**src/rtl/uart_mmio_ctr_pkg.sv**
```systemverilog
// Register map, error-bit indices and register decode shared by the UART MMIO controller.
package uart_mmio_ctr_pkg;

    localparam logic [3:0] DEFAULT_ADDR_TAG = 4'b1000;

    localparam logic [7:0] UART_TX_STAT = 8'h00;
    localparam logic [7:0] UART_RX_STAT = 8'h04;
    localparam logic [7:0] UART_RX_DATA = 8'h08;
    localparam logic [7:0] UART_TX_DATA = 8'h0C;
    localparam logic [7:0] UART_CYCLE   = 8'h10;
    localparam logic [7:0] UART_ERR     = 8'h14;

    localparam int ERR_UFL = 0;
    localparam int ERR_OFL = 1;
    localparam int ERR_ILL = 2;

    typedef enum logic [2:0] {
        REG_TX_STAT,
        REG_RX_STAT,
        REG_RX_DATA,
        REG_TX_DATA,
        REG_CYCLE,
        REG_ERR,
        REG_NONE
    } regSel_e;

    function automatic regSel_e decodeReg(input logic [7:0] off);
        case (off)
            UART_TX_STAT: return REG_TX_STAT;
            UART_RX_STAT: return REG_RX_STAT;
            UART_RX_DATA: return REG_RX_DATA;
            UART_TX_DATA: return REG_TX_DATA;
            UART_CYCLE:   return REG_CYCLE;
            UART_ERR:     return REG_ERR;
            default:      return REG_NONE;
        endcase
    endfunction

    function automatic logic isReadable(input regSel_e r);
        return r inside {REG_TX_STAT, REG_RX_STAT, REG_RX_DATA, REG_CYCLE, REG_ERR};
    endfunction

    function automatic logic isWritable(input regSel_e r);
        return r inside {REG_TX_DATA, REG_CYCLE};
    endfunction

endpackage

```
**src/rtl/sync_fifo.sv**
```systemverilog
// Synchronous FIFO with wrap-bit pointers; pushes while full and pops while empty are ignored.
module sync_fifo #(
    parameter int WIDTH = 8,
    parameter int DEPTH = 8
) (
    input  logic             clk,
    input  logic             reset,
    input  logic             push,
    input  logic             pop,
    input  logic [WIDTH-1:0] wrData,
    output logic [WIDTH-1:0] rdData,
    output logic             full,
    output logic             empty
);

    localparam int AW = $clog2(DEPTH);

    logic [WIDTH-1:0] mem [DEPTH];
    logic [AW:0]      wrPtr;
    logic [AW:0]      rdPtr;
    logic             doPush;
    logic             doPop;

    assign empty  = (wrPtr == rdPtr);
    assign full   = (wrPtr[AW-1:0] == rdPtr[AW-1:0]) && (wrPtr[AW] != rdPtr[AW]);
    assign doPush = push && !full;
    assign doPop  = pop && !empty;
    assign rdData = mem[rdPtr[AW-1:0]];

    // NOTE: sequential state uses <= so every flop samples pre-edge values, making push/pop order-independent.
    always_ff @(posedge clk or negedge reset) begin
        if (!reset) begin
            wrPtr <= '0;
            rdPtr <= '0;
        end else begin
            if (doPush) wrPtr <= wrPtr + (AW+1)'(1);
            if (doPop)  rdPtr <= rdPtr + (AW+1)'(1);
        end
    end

    // NOTE: storage is deliberately not reset; the pointers alone define which entries are valid.
    always_ff @(posedge clk) begin
        if (doPush) mem[wrPtr[AW-1:0]] <= wrData;
    end

endmodule

```
**src/rtl/uart_mmio_ctr.sv**
```systemverilog
// Memory-stage MMIO controller: per-channel UART RX/TX FIFOs, sticky error flags and a cycle counter.
module uart_mmio_ctr
    import uart_mmio_ctr_pkg::*;
#(
    parameter int         NUM_CH     = 2,
    parameter int         FIFO_DEPTH = 8,
    parameter logic [3:0] ADDR_TAG   = DEFAULT_ADDR_TAG
) (
    input  logic                clk,
    input  logic                reset,
    input  logic [31:0]         addr,
    input  logic                rd_en,
    input  logic                wr_en,
    input  logic [31:0]         wr_data,
    output logic                hit,
    output logic [31:0]         rdata,
    output logic [NUM_CH-1:0]   DataInValid,
    input  logic [NUM_CH-1:0]   DataInReady,
    output logic [8*NUM_CH-1:0] DataIn,
    input  logic [NUM_CH-1:0]   DataOutValid,
    output logic [NUM_CH-1:0]   DataOutReady,
    input  logic [8*NUM_CH-1:0] DataOut,
    output logic                err
);

    logic [3:0]                chIdx;
    regSel_e                   regSel;
    logic                      chOk;
    logic                      rdOk;
    logic                      wrOk;
    logic                      illegal;
    logic [31:0]               cycleCnt;
    logic [NUM_CH-1:0]         txFull;
    logic [NUM_CH-1:0]         txEmpty;
    logic [NUM_CH-1:0]         rxFull;
    logic [NUM_CH-1:0]         rxEmpty;
    logic [NUM_CH-1:0][7:0]    rxHead;
    logic [NUM_CH-1:0][2:0]    errVec;
    logic                      selTxFull;
    logic                      selRxEmpty;
    logic [7:0]                selRxHead;
    logic [2:0]                selErr;
    logic                      unusedBits;

    assign unusedBits = ^{wr_data[31:8], addr[27:12]};

    assign hit    = (addr[31:28] == ADDR_TAG);
    assign chIdx  = addr[11:8];
    assign regSel = decodeReg(addr[7:0]);
    assign chOk   = int'(chIdx) < NUM_CH;
    assign rdOk   = hit && rd_en && chOk && isReadable(regSel);
    // A simultaneous read wins the access; the write half is then illegal.
    assign wrOk   = hit && wr_en && !rd_en && chOk && isWritable(regSel);
    assign illegal = (hit && rd_en && !rdOk) || (hit && wr_en && !wrOk);

    always_ff @(posedge clk or negedge reset) begin
        if (!reset) begin
            cycleCnt <= '0;
        end else if (wrOk && regSel == REG_CYCLE) begin
            cycleCnt <= '0;
        end else begin
            cycleCnt <= cycleCnt + 32'd1;
        end
    end

    for (genvar c = 0; c < NUM_CH; c++) begin : gCh
        logic       sel;
        logic       txPush;
        logic       rxPop;
        logic       errClr;
        logic [2:0] errEvt;
        logic [2:0] errQ;

        assign sel    = (chIdx == 4'(c));
        assign txPush = wrOk && sel && (regSel == REG_TX_DATA);
        assign rxPop  = rdOk && sel && (regSel == REG_RX_DATA);
        assign errClr = rdOk && sel && (regSel == REG_ERR);

        sync_fifo #(.WIDTH(8), .DEPTH(FIFO_DEPTH)) uTxFifo (
            .clk    (clk),
            .reset  (reset),
            .push   (txPush),
            .pop    (DataInReady[c]),
            .wrData (wr_data[7:0]),
            .rdData (DataIn[8*c +: 8]),
            .full   (txFull[c]),
            .empty  (txEmpty[c])
        );

        sync_fifo #(.WIDTH(8), .DEPTH(FIFO_DEPTH)) uRxFifo (
            .clk    (clk),
            .reset  (reset),
            .push   (DataOutValid[c]),
            .pop    (rxPop),
            .wrData (DataOut[8*c +: 8]),
            .rdData (rxHead[c]),
            .full   (rxFull[c]),
            .empty  (rxEmpty[c])
        );

        assign DataInValid[c]  = !txEmpty[c];
        assign DataOutReady[c] = !rxFull[c];

        always_comb begin
            errEvt          = '0;
            errEvt[ERR_UFL] = rxPop && rxEmpty[c];
            errEvt[ERR_OFL] = txPush && txFull[c];
            errEvt[ERR_ILL] = (c == 0) && illegal;
        end

        // A read of the flags clears them, but an event in the same cycle still lands.
        always_ff @(posedge clk or negedge reset) begin
            if (!reset) begin
                errQ <= '0;
            end else begin
                errQ <= (errClr ? 3'b000 : errQ) | errEvt;
            end
        end

        assign errVec[c] = errQ;
    end

    assign err = |errVec;

    // NOTE: every variable gets a default before any branch, so no path can infer a latch.
    always_comb begin
        selTxFull  = 1'b0;
        selRxEmpty = 1'b1;
        selRxHead  = '0;
        selErr     = '0;
        for (int c = 0; c < NUM_CH; c++) begin
            if (chIdx == 4'(c)) begin
                selTxFull  = txFull[c];
                selRxEmpty = rxEmpty[c];
                selRxHead  = rxHead[c];
                selErr     = errVec[c];
            end
        end

        rdata = '0;
        if (rdOk) begin
            case (regSel)
                REG_TX_STAT: rdata = {31'b0, !selTxFull};
                REG_RX_STAT: rdata = {31'b0, !selRxEmpty};
                REG_RX_DATA: rdata = selRxEmpty ? 32'b0 : {24'b0, selRxHead};
                REG_CYCLE:   rdata = cycleCnt;
                REG_ERR:     rdata = {29'b0, selErr};
                default:     rdata = '0;
            endcase
        end
    end

endmodule

```
**config.mk**
```make
export PLATFORM = ihp-sg13g2
export DESIGN_NAME = uart_mmio_ctr
export DESIGN_NICKNAME = d
export VERILOG_FILES = /design/src/rtl/uart_mmio_ctr_pkg.sv /design/src/rtl/sync_fifo.sv /design/src/rtl/uart_mmio_ctr.sv
export SDC_FILE = /design/constraint.sdc
export NUM_CORES = 1
export LEC_CHECK = 0
export ABC_CLOCK_PERIOD_IN_PS = 4260
export BUFFER_PORTS_ARGS = -buffer_cell sg13g2_buf_2
export CELL_PAD_IN_SITES_DETAIL_PLACEMENT = 1
export CELL_PAD_IN_SITES_GLOBAL_PLACEMENT = 1
export CORE_MARGIN = 22
export CORE_UTILIZATION = 35
export DETAILED_ROUTE_END_ITERATION = 7
export PLACE_DENSITY = 0.63
export SLEW_MARGIN = 10
export SYNTH_ARGS = -nofsm -noshare
export SYNTH_HDL_FRONTEND = slang
export SYNTH_SLANG_ARGS = --single-unit
export TNS_END_PERCENT = 100
```
**constraint.sdc**
```tcl
create_clock -name clk -period 4.26 [get_ports clk]
set_input_delay 0.426 -clock clk [delete_from_list [all_inputs] [get_ports clk]]
set_output_delay 0.426 -clock clk [all_outputs]
set_load 0.005 [all_outputs]
```
== After elaboration in Yosys (flattened, before gate mapping) ==
Memory sizes are Yosys's and may differ from the RTL's.
Index checks and enable logic that the tools add are counted.

* Equality and inequality tests: 24
* $mul: 0
* Div/mod/pow operators: 0
* Shift-type cells: 0
* $add $sub $neg: 9
* Reduce and logical (&&, ||, !) cells: 56
* Bitwise logic cells: 2
* Magnitude comparators: 1
* Muxes and demuxes: 23

{| class="wikitable"
|+ Operators with widths
! cell !! count
|-
| case mux 32 bit (5 select lines) || 1
|-
| 2-to-1 mux 32 bit || 2
|-
| logical AND 1 bit || 36
|-
| adder 32 x 1 -> 32 bit, second input constant || 1
|-
| adder 4 x 1 -> 4 bit, second input constant || 8
|-
| 2-to-1 mux 8 bit || 3
|-
| case mux 3 bit (6 select lines) || 1
|-
| == test 4 bit || 4
|-
| == test 8 x 4 -> 1 bit, second input constant || 2
|-
| == test 8 x 5 -> 1 bit, second input constant || 2
|-
| logical NOT 1 bit || 13
|-
| == test 3 bit || 4
|-
| 2-to-1 mux 1 bit || 12
|-
| 2-to-1 mux 3 bit || 4
|-
| == test 8 x 3 -> 1 bit, second input constant || 1
|-
| logical NOT 8 bit || 1
|-
| == test 3 x 2 -> 1 bit, second input constant || 2
|-
| == test 3 bit, second input constant || 2
|-
| OR reduction 6 bit || 1
|-
| nonzero test 5 bit || 1
|-
| == test 4 x 1 -> 1 bit, second input constant || 1
|-
| == test 4 bit, second input constant || 1
|-
| logical NOT 4 bit || 1
|-
| less-than comparator 4 x 2 -> 1 bit, second input constant || 1
|-
| 7 further kinds || 10
|}

* Memory bits (writable): 256
* Bits in read-only memories: 0
* Register bits after elaboration: 70
* Latch bits: 0
* Word-level logic and storage cells: 130
* Memories kept: 4

{| class="wikitable"
|+ Memories
! memory !! words !! width !! read ports !! clocked after Yosys merged registers in !! write ports !! RTL line !! RTL
|-
| gCh[0].uRxFifo.mem || 8 || 8 || 1 || 0 || 1 || sync_fifo.sv:18 || <nowiki>logic [WIDTH-1:0] mem [DEPTH];</nowiki>
|-
| gCh[0].uTxFifo.mem || 8 || 8 || 1 || 0 || 1 || sync_fifo.sv:18 ||
|-
| gCh[1].uRxFifo.mem || 8 || 8 || 1 || 0 || 1 || sync_fifo.sv:18 ||
|-
| gCh[1].uTxFifo.mem || 8 || 8 || 1 || 0 || 1 || sync_fifo.sv:18 ||
|}

== Logic depth before layout (Yosys ltp) ==
Gate-level depths: netlist (run 1).

* Word-level depth: 10
* Mapped depth: 9
* Mapped depth without buffers: 6

== Modules after synthesis ==
From an unflattened synthesis (run 1), not the netlist that was laid out.

* Cells, all modules: 1135
* Area, all modules: 28894.0 µm²

{| class="wikitable"
|+ By module, submodules not included
! module !! seq. area each (µm²) !! area an instance (µm²) !! cells each !! instances
|-
| sync_fifo || 3527.2 || 6107.3 || 210 || 4
|-
| uart_mmio_ctr || 1812.6 || 4464.9 || 295 || 1
|}

== Least setup slack after synthesis (run 1) ==
OpenSTA, ideal clock, no wires.

* Kind: input port to output port
* From: input port addr[2]
* To: output port rdata[21]
* Path buffers: 3
* Arrival: 1372 ps
* Path slack: 2462 ps
* Required time: 3834 ps
* Stages: 8
* Path through: buf_2 > o21ai_1 > nand4_1 > nor3_2 > and2_1 > buf_2 > buf_2 > and2_1

* Cells in the longest elaborated chain, start to end: 6
* Elaborated cells on any way between the ends: 16

{| class="wikitable"
|+ Ends and longest elaborated chain
! item !! RTL line !! RTL
|-
| start: declaration || uart_mmio_ctr.sv:11 || <nowiki>input logic [31:0] addr,</nowiki>
|-
| == test 8 x 5 -> 1 bit, or another cell as far along || uart_mmio_ctr_pkg.sv:28 || <nowiki>case (off)</nowiki>
|-
| case mux 3 bit (6 select lines) (*) || uart_mmio_ctr_pkg.sv:28 ||
|-
| == test 3 x 1 -> 1 bit, or another cell as far along || uart_mmio_ctr_pkg.sv:40, uart_mmio_ctr.sv:142 ||
|-
| nonzero test 5 bit || uart_mmio_ctr_pkg.sv:40 || <nowiki>return r inside {REG_TX_STAT, REG_RX_STAT, REG_RX_DATA, REG_CYCLE, REG_ERR};</nowiki>
|-
| logical AND 1 bit || uart_mmio_ctr.sv:51 || <nowiki>assign rdOk = hit && rd_en && chOk && isReadable(regSel);</nowiki>
|-
| 2-to-1 mux 32 bit (*) || uart_mmio_ctr.sv:141 || <nowiki>if (rdOk) begin</nowiki>
|-
| end: declaration || uart_mmio_ctr.sv:16 || <nowiki>output logic [31:0] rdata,</nowiki>
|}

Every way passes the cells marked *; elsewhere a longest branch is shown, timed or not.

== Worst setup path after layout (run 1) ==
* From: input port addr[6]
* To: output port rdata[30]

Same word-level chain as after synthesis.

==> run_results.csv, run 1 <==
group,metric,value,unit
status,outcome,"finished clean",
clocking,tritoncts.num_buffers,50,
worst_setup_path,cp-end-kind,"output pin",
worst_setup_path,crit_fanout,8,
timing,fin_crit,2.72,ns
die,fp-row-count,75,
logic_synthesis,ys.warnings.count,1,
die,die_height,329,microns
pwr,total_leakage_power,3060,nW
clocking,worst_skew_pair.late_latency,0.28,ns
clocking,cts_setup_buffers,0,
logic_synthesis,netlist.area_leader.share,55.9,%
die,initial_cell_density_of_the_core,35.3,%
global_routing,grt_usage,6.43,%
worst_setup_path,worstPathRequired,3.83,ns
route,drt_pass_1_iters,6,
logic_synthesis,synth.cell_area,28500,sq um
cells_and_area,post_route_cells_drive_above_1_share,10.8,%
placed_design,port_buffers,101,
clocking,ctsResizeCount,0,
route,final_antenna_net_count,0,
clocking,cts.sinks,325,
placed_design,dpl_cell_area,30700,sq um
worst_hold_path,hp-class,"reg -> reg",
logic_synthesis,synthTopCellsByArea,"sg13g2_dfrbpq_1, sg13g2_mux2_1, sg13g2_mux4_1",
die,io_pins,142,
timing,timing.max_slew.rel_slack,55.1,%
cells_and_area,antennaDiodeCount,0,
die,die-area,108000,sq um
logic_synthesis,syn_inst,1187,
route,drt_iter0_drc,320,
timing,min_period_over_period,63.8,%
route,wirelength,52900,microns
placed_design,gp_routability_congestion,0.488,
logic_synthesis,post-synth-top-area-cell,"sg13g2_dfrbpq_1",
worst_setup_path,category_of_the_critical_setup_timing_path,"in -> out",
timing,maxClockFrequency,0.368,GHz
timing,setup-tns-final,0,ns
route,avgRoutedWirePerCell,34.1,microns
cells_and_area,utilization,41.3,%
clocking,worst_setup_hold_path_clk_slew,0.02,ns
global_routing,grt_antenna_before_repair,0,
timing,tightest_slew,1.13,ns
route,remaining_drc_errors,0,
timing,slew_violations,0,
worst_setup_path,worst-endpoint-arrival,2.29,ns
clocking,cts.path.max_buffers,3,
logic_synthesis,synth_area_per_cell,24.0,sq um
pwr,final_power,9.81,mW
timing,finClkSkew,0.00592,ns
cells_and_area,finalNetCount,1632,
global_routing,grt_pass1_vias,10600,
clocking,cts.root.buffer_cell,"sg13g2_buf_16",
logic_synthesis,synth.distinct_cells,35,
route,detailroute.via_count,9272,
timing,drv_fanout,0,
pwr,ir_drop,4490,uV
clocking,cts_tree,"built",
pwr,powerDensity,294,nW/um^2
clocking,cts_hold_repair.buffers,0,
global_routing,grt.overflow.total,0,
clocking,cts_max_level,3,
die,floorplan.core_area,80700,sq um
cells_and_area,synthToLayoutAreaGrowth,17.2,%
global_routing,grt_first_pass_wirelength,79700,microns
global_routing,grt_max_degree,9,
worst_setup_path,setup.worst_path.start_class,"primary input",
die,floorplan.die.width,329,microns
timing,finalSetupViolCount,0,
logic_synthesis,postSynthRegisterBits,325,
die,number_of_tapcells,0,
job,timing.max_cap.violations,0,
placed_design,dp.final_hpwl,38100,microns
logic_synthesis,synth_seq_area_share,55.9,%
route,route.detailed.vias_per_inst,5.98,
timing,rsz0062_at_grt,"false",
cells_and_area,final_area,33400,sq um
timing,timing.final.hold_violations,0,
-- final cells by class --
cell class | count | area, sq um
timing repair buffer | 173 | 1440
multi-input combinational | 716 | 11400
tie | 256 | 1860
fill | 5072 | 47300
inverter | 22 | 120
sequential | 325 | 15900
clock buffer | 58 | 2610
-- flip-flops by register name, indices dropped and copies added, names as in the netlist --
register / cells
gCh.uTxFifo.rdPtr: 8
gCh.uRxFifo.wrPtr: 8
gCh.uRxFifo.mem: 128
cycleCnt: 32
gCh.uTxFifo.mem: 128
gCh.errQ: 5
gCh.uTxFifo.wrPtr: 8
gCh.uRxFifo.rdPtr: 8
-- synthesized netlist by cell type (all sizes together) --
master	count
mux2	283
and2	33
nor3	19
and4	6
buf	123
tiehi	1
nand3b	2
mux4	64
a22oi	7
a21oi	21
o21ai	16
xor2	22
nand3	29
nor4	12
and3	4
nor2	43
or3	7
nand4	19
a221oi	1
or2	5
or4	5
a21o	3
nand2b	9
dfrbpq	325
nand2	47
xnor2	52
inv	22
nor2b	7
-- final timing paths --
kind	startpoint	endpoint	slack (ns)	cells past startpoint
hold / removal	gCh[1].uTxFifo.rdPtr[3]$_DFFE_PN0P_	gCh[1].uTxFifo.rdPtr[3]$_DFFE_PN0P_	0.29	1
hold reg to reg	gCh[1].uTxFifo.rdPtr[3]$_DFFE_PN0P_	gCh[1].uTxFifo.rdPtr[3]$_DFFE_PN0P_	0.29	1
min in group asynchronous	reset	cycleCnt[31]$_DFF_PN0_	0.38	1
setup reg to reg	gCh[1].uRxFifo.rdPtr[0]$_DFFE_PN0P_	gCh[1].uRxFifo.mem[2][2]$_DFFE_PP_	2.00	5
max in group asynchronous	reset	gCh[1].uRxFifo.wrPtr[2]$_DFFE_PN0P_	3.14	4
setup / recovery	addr[6]	rdata[30]	1.54	11
-- power breakdown --
group          switching (mW)  internal [mW]
Clock                   0.958           1.96
Sequential              0.288           5.07
Combinational           0.532          0.998
Total                    1.78           8.03
-- layout by cell type (no fill, tap or decap), types with 33 or more instances in the layout --
cell type / synthesis / routed
sg13g2_nand2_1: 47 / 47
sg13g2_tiehi: 1 / 256
sg13g2_nor2_1: 42 / 42
sg13g2_and2_1: 33 / 33
sg13g2_buf_16: 0 / 57
sg13g2_dfrbpq_1: 325 / 325
sg13g2_xnor2_1: 52 / 52
sg13g2_buf_1: 88 / 72
sg13g2_buf_2: 28 / 101
sg13g2_mux2_1: 283 / 283
sg13g2_mux4_1: 64 / 64
-- metal layers --
layer | vias up | wire length [microns] | track usage [%] | part of all wire (%)
Metal2 | 4252 | 28800 | 15.5 | 54
Metal4 | 2 | 143 | 0 | 0.27
Metal5 | - | 5 | 0 | 0.0095
Metal1 | 4990 | - | - | -
Metal3 | 28 | 24000 | 10.7 | 45
-- worst max-delay path, cell delays in order --
cell	delay [ns]
sg13g2_buf_2	0.06
sg13g2_nor3_1	0.30
sg13g2_nand4_1	0.30
sg13g2_nor3_2	0.20
sg13g2_and2_1	0.18
sg13g2_buf_1	0.17
sg13g2_buf_1	0.14
sg13g2_buf_1	0.13
sg13g2_buf_1	0.17
sg13g2_and2_1	0.12
sg13g2_buf_2	0.08
-- stage by stage --
step / hold WS (ns) / instances / worst slack [ns]
6_report: 0.290 / 1550 / 1.54
5_1_grt: 0.303 / 1550 / 1.24
4_1_cts: 0.291 / 1550 / 1.44
3_5_place_dp: 0.283 / 1492 / 1.51
3_3_place_gp: 0.284 / 1492 / 1.54
2_1_floorplan: 0.268 / 1442 / 2.46
-- logic make-up after synthesis --
| logic type | Yosys count | share of synthesized area (%) |
|---|---|---|
| mux | 347 | 26.6 |
| compound gates | 48 | 1.63 |
| simple gates | 247 | 8.08 |
| buf+inv | 145 | 3.95 |
| other cells | 1 | 0.0255 |
| flops | 325 | 55.9 |
| xor+xnor | 74 | 3.77 |
No activity file was read; power rests on OpenSTA's default activity.
==> run 2: changes to the inputs <==
Settings changed: ABC_CLOCK_PERIOD_IN_PS 4260 to 2200, PLACE_DENSITY 0.63 to 0.65.
Clock period 4.26 ns to 2.2 ns, I/O delays scaled along.
==> run 2 against run 1 <==
Effect of this change: utilization is 0.35 points higher; sequential power is 94% higher; register-to-register slack worse by 1.7 ns; sequential share of layout area is 0.40 points lower; non-clock buffer count is 29 higher; first-iteration DRC count is 3.1% lower; clock skew is 0.0018 ns higher; hold slack worse by 0.14 ns; cell area is 0.84% higher; via count is 2.2% higher; worst setup slack worse by 1.3 ns; flip-flop and latch count stayed put; critical path type unchanged.
==> run_results.csv, run 2 (synthesis gave the netlist of run 1 again) <==
group,metric,value,unit
route,wirelength,52400,microns
worst_setup_path,timing.critical_path.slowest_stage_cell,"sg13g2_nand4_1",
die,floorplan.die.width,329,microns
placed_design,gp_routability_congestion,0.485,
worst_setup_path,crit-reg2reg-capture,"cycleCnt[28]$_DFF_PN0_",
cells_and_area,final_area,33600,sq um
placed_design,dpl_cell_area,31000,sq um
worst_setup_path,worstSetupPathDepth,9,
die,die_height,329,microns
timing,finClkSkew,0.00776,ns
cells_and_area,utilization,41.7,%
placed_design,dp.final_hpwl,38300,microns
cells_and_area,post_route_cells_drive_above_1_share,11.8,%
pwr,power.net_switching,3.42,mW
timing,timing.final.hold_violations,0,
worst_hold_path,launch_point_of_the_worst_hold_path,"DataOutValid[1]",
worst_setup_path,cp_cell_instances,"buf_2 -> nor2_1 -> nand4_1 -> nor3_2 -> and2_1 -> buf_1 -> buf_1 -> and2_1 -> buf_2",
timing,min_period_over_period,91.1,%
worst_setup_path,timing.rr.start,"cycleCnt[0]$_DFF_PN0_",
route,detailroute.via_count,9480,
worst_setup_path,critical_path.endpoint,"rdata[27]",
timing,setup_slack,0.196,ns
clocking,ctsResizeCount,0,
route,avgRoutedWirePerCell,33.2,microns
route,drt_iter0_drc,310,
timing,timing.max_slew.rel_slack,71.6,%
cells_and_area,finalNetCount,1661,
worst_setup_path,regToRegSetupSlack,0.32,ns
pwr,ir_drop,12700,uV
pwr,total_leakage_power,3040,nW
die,io_pins,142,
die,number_of_tapcells,0,
clocking,cts_tree,"built",
worst_setup_path,category_of_the_critical_setup_timing_path,"in -> out",
worst_setup_path,crit_fanout,8,
pwr,p_int,15.5,mW
clocking,cts_hold_repair.buffers,0,
cells_and_area,most_common_library_cell_in_the_layout_ignoring_fill_and_taps,"sg13g2_dfrbpq_1",
worst_setup_path,crit_family,"simple AND/OR/NAND/NOR gates",
die,floorplan.core_area,80700,sq um
worst_setup_path,cp-end-kind,"output pin",
timing,slew_violations,0,
pwr,clock_power_share,29.8,%
cells_and_area,mostFrequentLayoutCells,"sg13g2_dfrbpq_1, sg13g2_mux2_1, sg13g2_tiehi",
placed_design,port_buffers,101,
global_routing,grt.overflow.total,0,
cells_and_area,synthToLayoutAreaGrowth,18.2,%
cells_and_area,finalNonFillerCells,1579,
die,fp-row-count,75,
timing,setup-tns-final,0,ns
route,route.detailed.vias_per_inst,6.00,
clocking,worst_skew_pair.late_latency,0.28,ns
timing,maxClockFrequency,0.499,GHz
pwr,p_sw_share,18.0,%
global_routing,grt_first_pass_wirelength,80200,microns
die,initial_cell_density_of_the_core,35.3,%
worst_setup_path,critPathBufInv,4,
pwr,power.sequential.fraction,54.8,%
global_routing,grt_pass1_vias,10700,
worst_setup_path,worstPathRequired,1.98,ns
timing,finalSetupViolCount,0,
pwr,powerDensity,564,nW/um^2
route,drt_pass_1_iters,4,
global_routing,grt_antenna_before_repair,0,
clocking,cts_max_level,3,
clocking,cts.sinks,325,
cells_and_area,antennaDiodeCount,0,
timing,rsz0062_at_grt,"false",
timing,fin_crit,2.00,ns
clocking,tritoncts.num_buffers,50,
worst_hold_path,hp-class,"in -> reg",
worst_setup_path,worst-endpoint-arrival,1.78,ns
worst_setup_path,crit_path_start,"addr[0]",
placed_design,place_inst,1521,
worst_setup_path,slowest_delay,0.29,ns
placed_design,dp_worst_setup_slack,0.149,ns
die,die-area,108000,sq um
job,timing.max_cap.violations,0,
pwr,combinationalPowerShare,15.4,%
route,remaining_drc_errors,0,
worst_setup_path,setup.worst_path.start_class,"primary input",
route,final_antenna_net_count,0,
clocking,worst_setup_hold_path_clk_slew,0.03,ns
timing,tightest_slew,0.711,ns
global_routing,grt_max_degree,9,
worst_setup_path,timing.reg2reg.worst_path_depth,7,
global_routing,grt_usage,6.39,%
clocking,cts.path.max_buffers,3,
clocking,cts_setup_buffers,0,
status,outcome,"finished clean",
timing,drv_fanout,0,
clocking,cts.root.buffer_cell,"sg13g2_buf_16",
-- run 2: changes by cell type in the layout (fill, tap and decap cells not counted), sizes merged --
cell  previous run  this run
buf            231       260
-- run 2: power by group through the flow --
stage	registers, mW	logic (mW)	clock network (mW)
2_1_floorplan	10.2	2.56	0
3_5_place_dp	10.5	2.96	0
3_3_place_gp	10.4	2.90	0
6_report	10.4	2.93	5.65
5_1_grt	10.5	3.18	5.95
4_1_cts	10.4	2.98	5.73
-- run 2: how the worst min path moves through the flow --
stage,slack (ns),cells after the start,end
after floorplan,0.27,1,gCh[0].uTxFifo.wrPtr[3]$_DFFE_PN0P_
after global placement,0.28,1,gCh[0].uTxFifo.wrPtr[3]$_DFFE_PN0P_
after detailed placement,0.28,1,gCh[1].uTxFifo.rdPtr[3]$_DFFE_PN0P_
after CTS,0.11,3,gCh[0].uRxFifo.wrPtr[0]$_DFFE_PN0P_
after global routing,0.12,2,gCh[0].uTxFifo.mem[3][1]$_DFFE_PP_
final,0.15,3,gCh[1].uRxFifo.wrPtr[0]$_DFFE_PN0P_
-- run 2: cell type report --
type | count | area [sq um]
clock buffer | 58 | 2610
tie | 256 | 1860
inverter | 22 | 120
fill | 5092 | 47100
timing repair buffer | 202 | 1720
multi-input combinational | 716 | 11400
sequential | 325 | 15900
-- run 2: metal layers --
layer	track usage [%]	wire length [microns]
Metal5	0	0
Metal4	0	467
Metal2	15.9	29200
Metal3	10.2	22800
-- run 2: through the flow --
step                hold slack, ns  power, mW
floorplan                    0.268       12.7
global placement             0.282       13.3
detailed placement           0.284       13.4
CTS                          0.108       19.1
global route                 0.120       19.6
finish                       0.149       19.0
-- run 2: tightest hold or removal path, delay by kind of cell --
family	cells	cell delay, ns
buffers and inverters	1	0.06
XOR/XNOR	1	0.06
AND/OR/NAND/NOR	1	0.05
==> run 3: changes to the inputs <==
Settings changed: ABC_AREA set to 1, PLACE_DENSITY 0.65 to 0.68.
==> run 3 against run 2 <==
Effect of this change: die area down 1.1%; critical endpoint is now cycleCnt[31]$_DFF_PN0_; routed wire length up 16%; flip-flop and latch count unchanged; first-iteration DRC count up 53%; register-to-register slack worse by 0.26 ns; clock power about the same; largest cell class unchanged; critical path depth up 5; largest power group unchanged; critical path type is now reg -> reg; synthesized cell count up 47%.
==> run_results.csv, run 3 <==
group,metric,value,unit
status,outcome,"finished clean",
global_routing,grt_usage,7.39,%
die,die_height,327,microns
logic_synthesis,ys.warnings.count,1,
timing,slew_violations,0,
placed_design,gp_routability_congestion,0.495,
worst_setup_path,cp-end-kind,"flip-flop",
timing,timing.final.hold_violations,0,
clocking,cts_hold_repair.buffers,0,
logic_synthesis,postSynthRegisterBits,325,
route,route.detailed.vias_per_inst,5.75,
global_routing,grt_first_pass_wirelength,94700,microns
cells_and_area,utilization,43.4,%
worst_setup_path,setup.worst_path.start_class,"flip-flop",
route,drt_pass_1_iters,4,
route,detailroute.via_count,12900,
logic_synthesis,netlist.area_leader.share,56.7,%
global_routing,grt_antenna_before_repair,0,
cells_and_area,post_route_cells_drive_above_1_share,9.55,%
cells_and_area,finalNonFillerCells,2251,
timing,rsz0062_at_grt,"true",
worst_setup_path,category_of_the_critical_setup_timing_path,"reg -> reg",
pwr,combinationalPowerShare,14.4,%
worst_hold_path,hp-class,"in -> reg",
logic_synthesis,synth_seq_area_share,56.7,%
logic_synthesis,post-synth-top-area-cell,"sg13g2_dfrbpq_1",
cells_and_area,mostFrequentLayoutCells,"sg13g2_nand2_1, sg13g2_dfrbpq_1, sg13g2_o21ai_1",
global_routing,gr-max-usage-layer,"Metal2",
clocking,cts_tree,"built",
die,floorplan.die.width,327,microns
route,avgRoutedWirePerCell,27.0,microns
clocking,cts.sinks,325,
placed_design,port_buffers,101,
cells_and_area,finalNetCount,2333,
logic_synthesis,syn_inst,1741,
clocking,cts.root.buffer_cell,"sg13g2_buf_16",
global_routing,grt_pass1_vias,13900,
cells_and_area,filler_cell_count,5526,
pwr,powerDensity,534,nW/um^2
logic_synthesis,synthTopCellsByArea,"sg13g2_dfrbpq_1, sg13g2_o21ai_1, sg13g2_nand2_1",
timing,min_period_over_period,97.5,%
pwr,total_leakage_power,2770,nW
die,fp-row-count,74,
timing,maxClockFrequency,0.466,GHz
timing,drv_fanout,0,
timing,tightest_slew,0.422,ns
placed_design,place_inst,2173,
cells_and_area,synthToLayoutAreaGrowth,22.3,%
timing,finClkSkew,0.0102,ns
logic_synthesis,synth.distinct_cells,30,
global_routing,globalRoutemetal4Util,0.0199,%
logic_synthesis,synth_area_per_cell,16.1,sq um
worst_setup_path,crit_fanout,4,
pwr,ir_drop,9140,uV
pwr,p_sw_share,20.9,%
logic_synthesis,synthFlopType,"sg13g2_dfrbpq_1",
pwr,p_int,14.5,mW
timing,finalSetupViolCount,0,
clocking,cts.path.max_buffers,3,
die,die-area,107000,sq um
logic_synthesis,ys_top_cells_by_count,"sg13g2_nand2_1, sg13g2_dfrbpq_1, sg13g2_o21ai_1",
route,remaining_drc_errors,0,
clocking,cts_max_level,3,
pwr,clock_power_share,30.8,%
clocking,tritoncts.num_buffers,50,
timing,fin_crit,2.14,ns
die,io_pins,142,
route,wirelength,60700,microns
global_routing,grt_max_degree,9,
global_routing,grt.overflow.total,0,
placed_design,dp.final_hpwl,47100,microns
cells_and_area,antennaDiodeCount,0,
worst_setup_path,worstPathRequired,2.36,ns
pwr,power.net_switching,3.84,mW
logic_synthesis,synth.cell_area,28100,sq um
die,initial_cell_density_of_the_core,35.5,%
clocking,worst_setup_hold_path_clk_slew,0.03,ns
die,floorplan.core_area,79200,sq um
pwr,power.sequential.fraction,54.9,%
global_routing,grtUsagemetal2,17.7,%
global_routing,grt.metal3_usage,12.3,%
route,drt_iter0_drc,474,
cells_and_area,most_common_library_cell_in_the_layout_ignoring_fill_and_taps,"sg13g2_nand2_1",
logic_synthesis,synth_most_common_cell,"sg13g2_nand2_1",
job,timing.max_cap.violations,0,
die,number_of_tapcells,0,
timing,holdWs,0.180,ns
route,final_antenna_net_count,0,
timing,timing.max_slew.rel_slack,83.2,%
clocking,worst_skew_pair.late_latency,0.28,ns
worst_setup_path,worst-endpoint-arrival,2.30,ns
## run 3: changes by cell type after synthesis, sizes merged, moves of 27 or more
cell / previous run / this run
a21oi: 21 / 50
a221oi: 1 / 40
and2: 33 / 4
inv: 22 / 137
mux2: 283 / 15
mux4: 64 / 0
nand2: 47 / 328
nand2b: 9 / 84
nand3: 29 / 121
nor2: 43 / 78
nor3: 19 / 46
o21ai: 16 / 281
xnor2: 52 / 25
## run 3: cells by family after synthesis
kind of cell,Yosys count,share of synthesized area (%)
and+or+nand+nor,703,20.5
AOI/OAI and AO/OA,410,14.3
other,1,0.0258
muxes,15,0.969
buffers and inverters,249,5.57
DFF,325,56.7
xor gates and xnor gates,38,1.96
## run 3: worst paths after layout
kind	from	end	slack [ns]	cells after the start
max in group asynchronous	reset	gCh[0].uRxFifo.wrPtr[1]$_DFFE_PN0P_	1.40	4
worst max-delay path	cycleCnt[1]$_DFF_PN0_	cycleCnt[31]$_DFF_PN0_	0.06	14
worst min-delay path	wr_data[0]	gCh[0].uTxFifo.mem[2][0]$_DFFE_PP_	0.18	3
worst max register to register	cycleCnt[1]$_DFF_PN0_	cycleCnt[31]$_DFF_PN0_	0.06	14
min in group asynchronous	reset	cycleCnt[17]$_DFF_PN0_	0.19	1
worst min register to register	gCh[1].uRxFifo.rdPtr[3]$_DFFE_PN0P_	gCh[1].uRxFifo.rdPtr[3]$_DFFE_PN0P_	0.29	1
## run 3: metal layers
layer / share of wire (%) / wire length (microns)
Metal3: 46 / 27600
Metal5: 0.0099 / 6
Metal4: 1.2 / 751
Metal2: 53 / 32300
## run 3: timing repair
item,CTS,global route
resized for setup,0,22
setup buffers,2,18
setup endpoints to repair,2,31
pin swaps,0,10
## run 3: power by group through the flow
stage	sequential, mW	clock [mW]	combinational [mW]
final	10.1	5.65	2.64
after global routing	10.2	5.94	2.99
after CTS	10.1	5.71	2.66
after detailed placement	10.1	0	2.64
after global placement	10.1	0	2.54
after floorplan	9.94	0	1.86
## run 3: cell type report
| class | count | area [sq um] | area share [%] |
|---|---|---|---|
| flip-flops and latches | 325 | 15900 | 46.4 |
| tie cells | 256 | 1860 | 5.41 |
| multi-input cells | 1166 | 10700 | 31.0 |
| inverters | 137 | 755 | 2.20 |
| repair buffers | 309 | 2550 | 7.42 |
| clock buffers | 58 | 2610 | 7.59 |
## run 3: critical path, stage by stage, from the launching register on
cell,delay (ns)
sg13g2_dfrbpq_2,0.19
sg13g2_nand2_2,0.07
sg13g2_nor3_2,0.12
sg13g2_nand4_1,0.15
sg13g2_nor3_2,0.13
sg13g2_nand4_1,0.17
sg13g2_nor3_2,0.14
sg13g2_nand4_1,0.17
sg13g2_nor3_2,0.17
sg13g2_nand4_1,0.17
sg13g2_buf_1,0.12
sg13g2_nor3_2,0.13
sg13g2_nand3_1,0.15
sg13g2_nand2b_2,0.05
sg13g2_nor2b_2,0.09
## run 3: stage by stage
step           setup TNS (ns)  setup WS, ns  area (sq um)  power, mW
2_1_floorplan               0         0.154         30000       11.8
3_3_place_gp                0        0.0690         31500       12.6
3_5_place_dp          -0.0408       -0.0408         31500       12.8
4_1_cts                     0        0.0388         34200       18.4
5_1_grt                 -1.06        -0.205         34400       19.1
6_report                    0        0.0557         34400       18.3
